File: config.mk
export PLATFORM = ihp-sg13g2
export DESIGN_NAME = read_mem
export DESIGN_NICKNAME = d
export VERILOG_FILES = /design/src/rtl/read_mem_pkg.sv /design/src/rtl/read_mem.sv
export SDC_FILE = /design/constraint.sdc
export NUM_CORES = 1
export LEC_CHECK = 0
export BUFFER_PORTS_ARGS = -buffer_cell sg13g2_buf_2
export CAP_MARGIN = 30
export CORE_MARGIN = 25
export CORE_UTILIZATION = 40
export CTS_CLUSTER_DIAMETER = 80
export DETAILED_ROUTE_END_ITERATION = 8
export GPL_TIMING_DRIVEN = 0
export PLACE_DENSITY_LB_ADDON = 0.3
export SLEW_MARGIN = 20
export SYNTH_ARGS = -nofsm -noshare
export SYNTH_HDL_FRONTEND = slang
export SYNTH_SLANG_ARGS = --single-unit
File: constraint.sdc
create_clock -name clk -period 2.9 [get_ports clk]
set_clock_uncertainty 0.2 [all_clocks]
set_input_delay 0.58 -clock clk [delete_from_list [all_inputs] [get_ports clk]]
set_output_delay 0.58 -clock clk [all_outputs]
set_load 0.1 [all_outputs]
File: src/rtl/read_mem_pkg.sv
// Shared sizing for the capture-buffer readout path.
// Mirrors the analyzer-wide DATA_WIDTH / ADDR_WIDTH / MEMORY_SIZE constants.
package read_mem_pkg;

    localparam int RM_DATA_WIDTH  = 8;
    localparam int RM_ADDR_WIDTH  = 4;
    localparam int RM_MEMORY_SIZE = 1 << RM_ADDR_WIDTH;

endpackage

File: src/rtl/read_mem.sv
// Readout of the circular capture buffer, oldest to newest sample.
// Drives the buffer's synchronous read port and streams words over valid/ready.
module read_mem
    import read_mem_pkg::*;
#(
    parameter int DATA_WIDTH  = RM_DATA_WIDTH,
    parameter int ADDR_WIDTH  = RM_ADDR_WIDTH,
    parameter int MEMORY_SIZE = RM_MEMORY_SIZE
) (
    input  logic                  clk,
    input  logic                  reset,
    input  logic                  start,
    input  logic [ADDR_WIDTH-1:0] waddr,
    input  logic                  primed,
    output logic [ADDR_WIDTH-1:0] raddr,
    input  logic [DATA_WIDTH-1:0] rdata,
    output logic [DATA_WIDTH-1:0] out_data,
    output logic                  out_valid,
    input  logic                  out_ready,
    output logic                  busy,
    output logic                  done
);

    typedef enum logic [2:0] {
        S_IDLE,
        S_READ,
        S_LATCH,
        S_SEND,
        S_DONE
    } state_e;

    // Sample count needs one extra bit so a full primed buffer is representable.
    localparam logic [ADDR_WIDTH:0] FULL_COUNT = (ADDR_WIDTH+1)'(MEMORY_SIZE);
    localparam logic [ADDR_WIDTH:0] ONE_LEFT   = (ADDR_WIDTH+1)'(1);

    state_e                state_q,     state_d;
    logic [ADDR_WIDTH-1:0] raddr_q,     raddr_d;
    logic [DATA_WIDTH-1:0] out_data_q,  out_data_d;
    logic                  out_valid_q, out_valid_d;
    logic [ADDR_WIDTH:0]   remaining_q, remaining_d;

    always_comb begin
        state_d     = state_q;
        raddr_d     = raddr_q;
        out_data_d  = out_data_q;
        out_valid_d = out_valid_q;
        remaining_d = remaining_q;

        case (state_q)
            S_IDLE: begin
                if (start) begin
                    raddr_d     = primed ? waddr : '0;
                    remaining_d = primed ? FULL_COUNT : {1'b0, waddr};
                    state_d     = (!primed && (waddr == '0)) ? S_DONE : S_READ;
                end
            end
            S_READ: begin
                state_d = S_LATCH;
            end
            S_LATCH: begin
                out_data_d  = rdata;
                out_valid_d = 1'b1;
                state_d     = S_SEND;
            end
            S_SEND: begin
                // Address advance wraps naturally at the buffer end.
                if (out_valid_q && out_ready) begin
                    out_valid_d = 1'b0;
                    remaining_d = remaining_q - ONE_LEFT;
                    raddr_d     = raddr_q + ADDR_WIDTH'(1);
                    state_d     = (remaining_q == ONE_LEFT) ? S_DONE : S_READ;
                end
            end
            S_DONE: begin
                state_d = S_IDLE;
            end
            default: begin
                state_d = S_IDLE;
            end
        endcase
    end

    always_ff @(posedge clk) begin
        if (reset) begin
            state_q     <= S_IDLE;
            raddr_q     <= '0;
            out_data_q  <= '0;
            out_valid_q <= 1'b0;
            remaining_q <= '0;
        end else begin
            state_q     <= state_d;
            raddr_q     <= raddr_d;
            out_data_q  <= out_data_d;
            out_valid_q <= out_valid_d;
            remaining_q <= remaining_d;
        end
    end

    assign raddr     = raddr_q;
    assign out_data  = out_data_q;
    assign out_valid = out_valid_q;
    assign busy      = (state_q != S_IDLE);
    assign done      = (state_q == S_DONE);

endmodule
Word level (Yosys, flattened, before mapping)
Index checks and enable logic that the tools add are counted. W data, S select, Z words.

Bits in registers: 21. Input bits: 17. Output and inout bits: 15. Logic and storage cells: 40.

Add/subtract/negate cells: 2. Equality and inequality tests: 7. Muxes and demuxes: 15. Reductions and logical operators: 11.

Operator list (count): $mux W5 (3); $mux W3 (4); $mux W4 (3); $pmux W3 S4 (1); $pmux W5 S2 (1); $pmux W4 S2 (1); $eq A3 B2 Y1 const B (2); $eq A5 B1 Y1 const B (1); $sub A5 B1 Y5 const B (1); $add A4 B1 Y4 const B (1); $logic_not A4 Y1 (1); $ne A2 B2 Y1 const B (2); $reduce_and A2 Y1 (2); $reduce_bool A2 Y1 (2); $eq A3 B1 Y1 const B (1); $eq A3 B3 Y1 const B (1); $logic_not A3 Y1 (1); $reduce_and A3 Y1 (1); $reduce_bool A3 Y1 (1); $logic_and A1 B1 Y1 (2); $pmux W1 S2 (1); $logic_not A1 Y1 (1); $mux W1 (1).

Depth between registers and ports, before layout
Gate-level depths: netlist of the first run.

Depth in word-level cells: 5. Gate-level depth with buffers: 5. Gate-level depth less buffers: 4.

Least setup slack after synthesis of the first run
No wires, ideal clock.

Path type: register to output. Start: register state_q[2]. End: output busy. Data arrival time: 0.837 ns. Required time: 2.120 ns. Slack: 1.283 ns. Cell stages (with the launch flop): 4. Path buffers: 1. Cells stage by stage: dfrbpq_1 -> inv_1 -> buf_2 -> nand2_1.

Longest elaborated chain between the ends: 1.

RTL lines: from (decl) (RTL line read_mem.sv:36) `state_e state_q, state_d;`; from (signal assigned) (RTL line read_mem.sv:91) `state_q <= state_d;`; $reduce_bool A3 Y1 (RTL line read_mem.sv:102) `assign busy = (state_q != S_IDLE);`; to (decl) (RTL line read_mem.sv:20) `output logic busy,`.

Every way passes these cells.

Worst setup path after layout of the first run
Ends and elaborated chain as after synthesis.

==> metrics.md, run 1 <==
| Metric | Value |
|---|---|
| CP delay by family, top | buffers and inverters |
| Crit-path slowest cell | dfrbpq_1 |
| Number of global-route vias before repair | 1227 |
| Post-Syn Area per Cell | 14.8 um^2 |
| Final hold vios | 0 |
| TritonCTS Buffers | 5 |
| Routed vias | 1214 |
| Grt ovf | 0 |
| Startpoint class of the critical path | flip-flop |
| Drt via density | 5.65 |
| CTS Hold Bufs | 0 |
| RR Startpoint | state_q[0] |
| Die Area | 0.0154 mm^2 |
| Run status | completed |
| Lkg Pwr | 165 nW |
| Pre-antenna DRT Iters | 4 |
| Initial antenna violation count | 0 |
| Worst Path Required | 2.12 ns |
| Worst IR Drop VDD | 5.85 mV |
| Share of cells above drive strength 1 | 20.5% |
| Metal4 wire length | 173 um |
| Hold WS | 0.104 ns |
| Die Ht | 124 um |
| Site Rows | 19 |
| Critical path peak fanout | 8 |
| Syn. warnings | 1 |
| Relative slew slack | 90.9% |
| Pre-CTS setup slack | 1.09 ns |
| CP max stage delay | 0.24 ns |
| Peak Freq | 0.543 GHz |
| WL Metal3 | 1830 um |
| Post-layout nets | 231 |
| Clock transition at path regs | 0.04 ns |
| Int Power | 0.609 mW |
| Ant diodes | 0 |
| Fin crit share | 63.5% |
| Clk sinks | 21 |
| # Taps | 0 |
| PostCTS Resize Cnt | 0 |
| Worst path bufs/invs | 4 |
| CP startpoint | state_q[2] |
| Wirelength per Cell | 22.6 um |
| ANT nets after route | 0 |
| Initial Utilization | 41.7% |
| Width of the die | 124 um |
| Detailed Route Iter0 Violations | 116 |
| Clock root cell | buf_4 |
| CP most frequent cell | buf_2 |
| Post-synthesis cell type count | 29 |
| Sw Share | 33.1% |
| Routability cong. | 0.498 |
| Max Slew Vio Count | 0 |
| Overall routing resource usage | 4.51% |
| First-pass GRT wire length | 7760 um |
| DRC Markers | 0 |
| Post-route setup slack | 1.06 ns |
| Stages on worst setup path | 5 |
| CP endpoint kind | output pin |
| Min Tclk post-route | 1.84 ns |
| Fillers | 329 |
| Sequential element share of the synthesized area | 46.7% |
| Sw power | 0.301 mW |
| Worst Path Arrival | 1.06 ns |
| Worst-Skew Late Latency | 0.19 ns |
| Worst hold path class | reg2reg |
| Mapped Cells | 149 |
| Final setup TNS | 0 ns |
| Crit-path cells | inv_1 -> buf_2 -> buf_1 -> nand2_1 -> buf_2 |
| H-Tree Depth | 2 |
| Overall Power | 0.911 mW |
| Max-fanout violation count | 0 |
| Ports | 32 |
| R2r setup slk | 1.39 ns |
| Routed length on Metal2 | 2840 um |
| Clock share of power | 14.6% |
| Hold_sp | out_data[2] |
| Hold Path Stages | 2 |
| Fin cells | 215 |
| CTS tree | built |
| CTS Buffer Depth | 2 |
| Setup Buffers After CTS | 0 |
| P&R area growth vs syn | 25.7% |
| Port bufs | 31 |
| Sequential Power Share | 52.4% |
| Post-synthesis cell area | 0.00220 mm^2 |
| FF+latch count, synth | 21 |
| Final setup vio count | 0 |
| Max-cap viol count | 0 |
| Unrepaired setup endpoints after global routing | no |
| Inst Count DP | 207 |
| Worst slew pin tran | 0.228 ns |
| Largest net degree at the start of global routing | 9 |
| Core Box Area | 0.00527 mm^2 |
| Comb power frac | 33.0% |
| HPWL Detailed | 3970 um |
| Crit Path Category | reg2out |
| PD cells | 329 mW/mm^2 |
| Worst Reg2Reg Path Length in Cells | 7 |
| Drt total wl | 4850 um |
## synth_stat cells
cell type / n / area [um^2]
a21o_1: 2 / 25.4
a21o_2: 1 / 14.5
a21oi_1: 12 / 109
a221oi_1: 9 / 131
a22oi_1: 5 / 54.2
and2_1: 7 / 63.5
and2_2: 1 / 10.9
and3_1: 1 / 12.7
and4_1: 2 / 29.0
buf_1: 2 / 14.5
buf_2: 3 / 27.2
buf_4: 1 / 14.5
buf_8: 1 / 23.6
dfrbpq_1: 21 / 1030
inv_1: 15 / 81.6
nand2_1: 25 / 181
nand2b_1: 4 / 36.3
nand3_1: 11 / 99.8
nand3b_1: 1 / 12.7
nand4_1: 2 / 21.8
nor2_1: 6 / 43.5
nor2b_1: 1 / 9.07
nor3_1: 3 / 27.2
nor4_1: 3 / 32.7
o21ai_1: 5 / 45.4
or2_1: 2 / 18.1
or2_2: 1 / 10.9
or4_1: 1 / 14.5
tiehi: 1 / 7.26
## sequential cells by signal, summed over array words and instances, names as in the netlist
register,cells
raddr,4
remaining_q,5
out_valid,1
state_q,3
out_data,8
## layout by cell type (no fill, tap or decap), types with 3 or more instances in the layout
| master | synthesis | routed |
|---|---|---|
| a21oi_1 | 12 | 12 |
| a221oi_1 | 9 | 9 |
| a22oi_1 | 5 | 5 |
| and2_1 | 7 | 7 |
| buf_1 | 2 | 9 |
| buf_2 | 3 | 34 |
| buf_4 | 1 | 6 |
| dfrbpq_1 | 21 | 21 |
| inv_1 | 15 | 18 |
| nand2_1 | 25 | 25 |
| nand2b_1 | 4 | 4 |
| nand3_1 | 11 | 11 |
| nor2_1 | 6 | 6 |
| nor3_1 | 3 | 3 |
| nor4_1 | 3 | 3 |
| o21ai_1 | 5 | 5 |
| tiehi | 1 | 21 |
## metal layers
| layer | up-vias | GRT usage (%) | share of wire [%] |
|---|---|---|---|
| Metal1 | 647 | - | - |
| Metal2 | 524 | 12.5 | 59 |
| Metal3 | 43 | 6.29 | 38 |
| Metal4 | 0 | 0 | 3.6 |
| Metal5 | - | 0 | 0 |
## power groups by stage
stage	registers, mW	clock network [mW]	logic [mW]
2_1_floorplan	0.567	0	0.141
3_3_place_gp	0.485	0	0.285
3_5_place_dp	0.482	0	0.301
4_1_cts	0.478	0.137	0.301
5_1_grt	0.482	0.149	0.326
6_report	0.477	0.133	0.301
## cell type report
class,count,area (um^2),share of cell area [%]
Sequential cell,21,1030,37.2
Multi-Input combinational cell,105,1000,36.3
Timing Repair Buffer,38,332,12.0
Tie cell,21,152,5.51
Inverter,15,81.6,2.95
Buffer,7,79.8,2.89
Clock buffer,5,72.6,2.62
Clock inverter,3,16.3,0.590
## final timing paths
path	endpoint
worst min-delay path	out_data[2]
worst min register to register	out_data[2]
worst max-delay path	busy
worst max register to register	remaining_q[0]
## cell families after synthesis
| group | Yosys count | share of synthesized area (%) |
|---|---|---|
| AND/OR/NAND/NOR | 71 | 28.4 |
| flip-flops | 21 | 46.7 |
| buffers and inverters | 22 | 7.34 |
| AO/OA/AOI/OAI | 34 | 17.2 |
| other | 1 | 0.330 |
## tightest hold or removal path, stage by stage (launching register included)
cell	delay [ns]
dfrbpq_1	0.18
nand2_1	0.04
a21oi_1	0.05
## through the flow
step	utilization (%)	instance area, um^2
after floorplan	-	2350
after global placement	49.8	2630
final	52.5	2770
after global routing	52.5	2770
after CTS	52.5	2770
after detailed placement	50.8	2680
No activity file was read; power rests on OpenSTA's default activity.
==> run 2, diff against run 1 <==
clock period = 1.52 ns   (was 2.9 ns; I/O delays follow)
==> metrics.md, run 2 (synthesis results as in run 1) <==
| Metric | Value |
|---|---|
| Inst Count DP | 207 (unchanged) |
| Ant diodes | 0 (unchanged) |
| CP startpoint | state_q[2] |
| Comb power frac | 33.4% (+0.4 points) |
| RR Startpoint | state_q[0] |
| Worst IR Drop VDD | 11.2 mV (+91%) |
| Max-cap viol count | 0 (unchanged) |
| CP most frequent cell | buf_2 |
| Initial Utilization | 41.7% (unchanged) |
| PD cells | 627 mW/mm^2 (+91%) |
| Sw Share | 32.9% (-0.10 points) |
| P&R area growth vs syn | 26.8% |
| Fin crit share | 93.3% |
| Number of global-route vias before repair | 1227 (unchanged) |
| Clk sinks | 21 (unchanged) |
| Wirelength per Cell | 22.6 um (about the same) |
| CP endpoint kind | output pin |
| Crit-path cells | inv_1 -> buf_2 -> buf_2 -> nand2_1 -> buf_4 |
| Core Box Area | 0.00527 mm^2 (unchanged) |
| Lkg Pwr | 164 nW (-0.58%) |
| Max reg flops | 8 (unchanged) |
| CP max stage delay | 0.23 ns (about the same) |
| Critical path peak fanout | 8 (unchanged) |
| Worst path bufs/invs | 4 (unchanged) |
| Clock root cell | buf_4 |
| CTS tree | built |
| CTS Buffer Depth | 2 (unchanged) |
| # Taps | 0 (unchanged) |
| Hold_sp | rdata[2] |
| Clock share of power | 14.5% (about the same) |
| Routability cong. | 0.498 (unchanged) |
| Most frequent cells in the layout | buf_2, nand2_1, tiehi |
| Share of cells above drive strength 1 | 22.7% (+2.2 points) |
| Min Tclk post-route | 1.42 ns |
| Clock transition at path regs | 0.04 ns (about the same) |
| Fillers | 329 (unchanged) |
| DRC Markers | 0 (unchanged) |
| Worst-Skew Late Latency | 0.19 ns (about the same) |
| Routed vias | 1225 (+0.91%) |
| CP delay by family, top | buffers and inverters |
| Startpoint class of the critical path | flip-flop |
| Grt ovf | 0 (unchanged) |
| Overall routing resource usage | 4.50% (-0.0065 points) |
| First-pass GRT wire length | 7750 um (about the same) |
| Final setup TNS | 0 ns (unchanged) |
| Hold WS | 0.0806 ns (-0.0229 ns) |
| Post-layout nets | 232 (+0.43%) |
| Die Area | 0.0154 mm^2 (unchanged) |
| Fin cells | 216 (+0.47%) |
| Most common cell after layout, fill and taps aside | buf_2 |
| Max-fanout violation count | 0 (unchanged) |
| H-Tree Depth | 2 (unchanged) |
| Ports | 32 (unchanged) |
| Relative slew slack | 91.0% (about the same) |
| Final setup vio count | 0 (unchanged) |
| Die Ht | 124 um (unchanged) |
| Pre-antenna DRT Iters | 4 (unchanged) |
| Initial antenna violation count | 0 (unchanged) |
| Peak Freq | 0.705 GHz |
| Worst Path Required | 1.02 ns (-1.10 ns) |
| Int Power | 1.17 mW (+93%) |
| Worst slew pin tran | 0.226 ns (-0.00141 ns) |
| Drt via density | 5.67 (+0.44%) |
| Detailed Route Iter0 Violations | 110 (-5.2%) |
| Sequential Power Share | 52.0% (-0.4 points) |
| CTS Hold Bufs | 0 (unchanged) |
| Worst Path Arrival | 0.91 ns (-0.15 ns) |
| Unrepaired setup endpoints after global routing | no |
| Crit Path Category | reg2out |
| Final hold vios | 0 (unchanged) |
| HPWL Detailed | 3970 um (unchanged) |
| Run status | completed |
| ANT nets after route | 0 (unchanged) |
| Port bufs | 31 (unchanged) |
| Worst hold path class | in2reg |
| Drt total wl | 4880 um (+0.54%) |
| Site Rows | 19 (unchanged) |
| Max Slew Vio Count | 0 (unchanged) |
| Crit-path slowest cell | dfrbpq_2 |
| Sw power | 0.577 mW (+92%) |
| TritonCTS Buffers | 5 (unchanged) |
| Width of the die | 124 um (unchanged) |
| Largest net degree at the start of global routing | 9 (unchanged) |
## run 2: cell types whose count changed in the layout (fill, tap and decap cells not counted), sizes merged
cell	previous run	this run
buf	50	51
## run 2: what timing repair did
item                       in CTS  in global routing
setup buffers                   0                  1
resized for setup               2                  4
setup endpoints to repair       1                 10
## run 2: worst reg2reg max path, delay by kind of cell, from the launching register on
family / cells / stage delay (ns)
AOI/OAI and AO/OA: 2 / 0.27
buffers and inverters: 3 / 0.31
DFF: 1 / 0.19
and+or+nand+nor: 2 / 0.29
## run 2: path summary, 6_finish.rpt
| path | depth (start not counted) | slack (ns) | end |
|---|---|---|---|
| setup / recovery | 5 | 0.10 | busy |
| hold / removal | 3 | 0.08 | out_data[2] |
| setup reg to reg | 7 | 0.12 | remaining_q[0] |
| hold reg to reg | 2 | 0.10 | out_data[2] |
## run 2: per-stage QoR
step                      utilization [%]  cell area, um^2  total power [mW]  worst slack (ns)
after floorplan                         -             2350              1.35             0.113
after global placement               49.8             2630              1.47             0.204
after detailed placement             50.8             2680              1.49           -0.0124
after CTS                            52.6             2770              1.75          0.000602
after global routing                 52.9             2790              1.84            0.0222
final                                52.9             2790              1.75             0.102
## run 2: area by class of cell
| class | count | area, um^2 | area share, % |
|---|---|---|---|
| Buffer | 7 | 79.8 | 2.86 |
| Clock buffer | 5 | 72.6 | 2.60 |
| Clock inverter | 3 | 16.3 | 0.585 |
| Inverter | 15 | 81.6 | 2.93 |
| Multi-Input combinational cell | 105 | 1010 | 36.1 |
| Sequential cell | 21 | 1030 | 36.9 |
| Tie cell | 21 | 152 | 5.46 |
| Timing Repair Buffer | 39 | 350 | 12.5 |
## run 2: power by group through the flow
| stage | clock, mW | combinational [mW] | sequential [mW] |
|---|---|---|---|
| floorplan | 0 | 0.269 | 1.08 |
| global placement | 0 | 0.545 | 0.926 |
| detailed placement | 0 | 0.573 | 0.920 |
| CTS | 0.261 | 0.580 | 0.911 |
| global route | 0.285 | 0.635 | 0.921 |
| finish | 0.254 | 0.586 | 0.911 |
## run 2: routing by layer
layer,global-route usage (%),routed length [um],share of wire [%],up-vias
Metal1,-,-,-,648
Metal2,12.5,2760,57,524
Metal3,6.29,1850,38,53
Metal4,0,266,5.5,0
Metal5,0,0,0,-
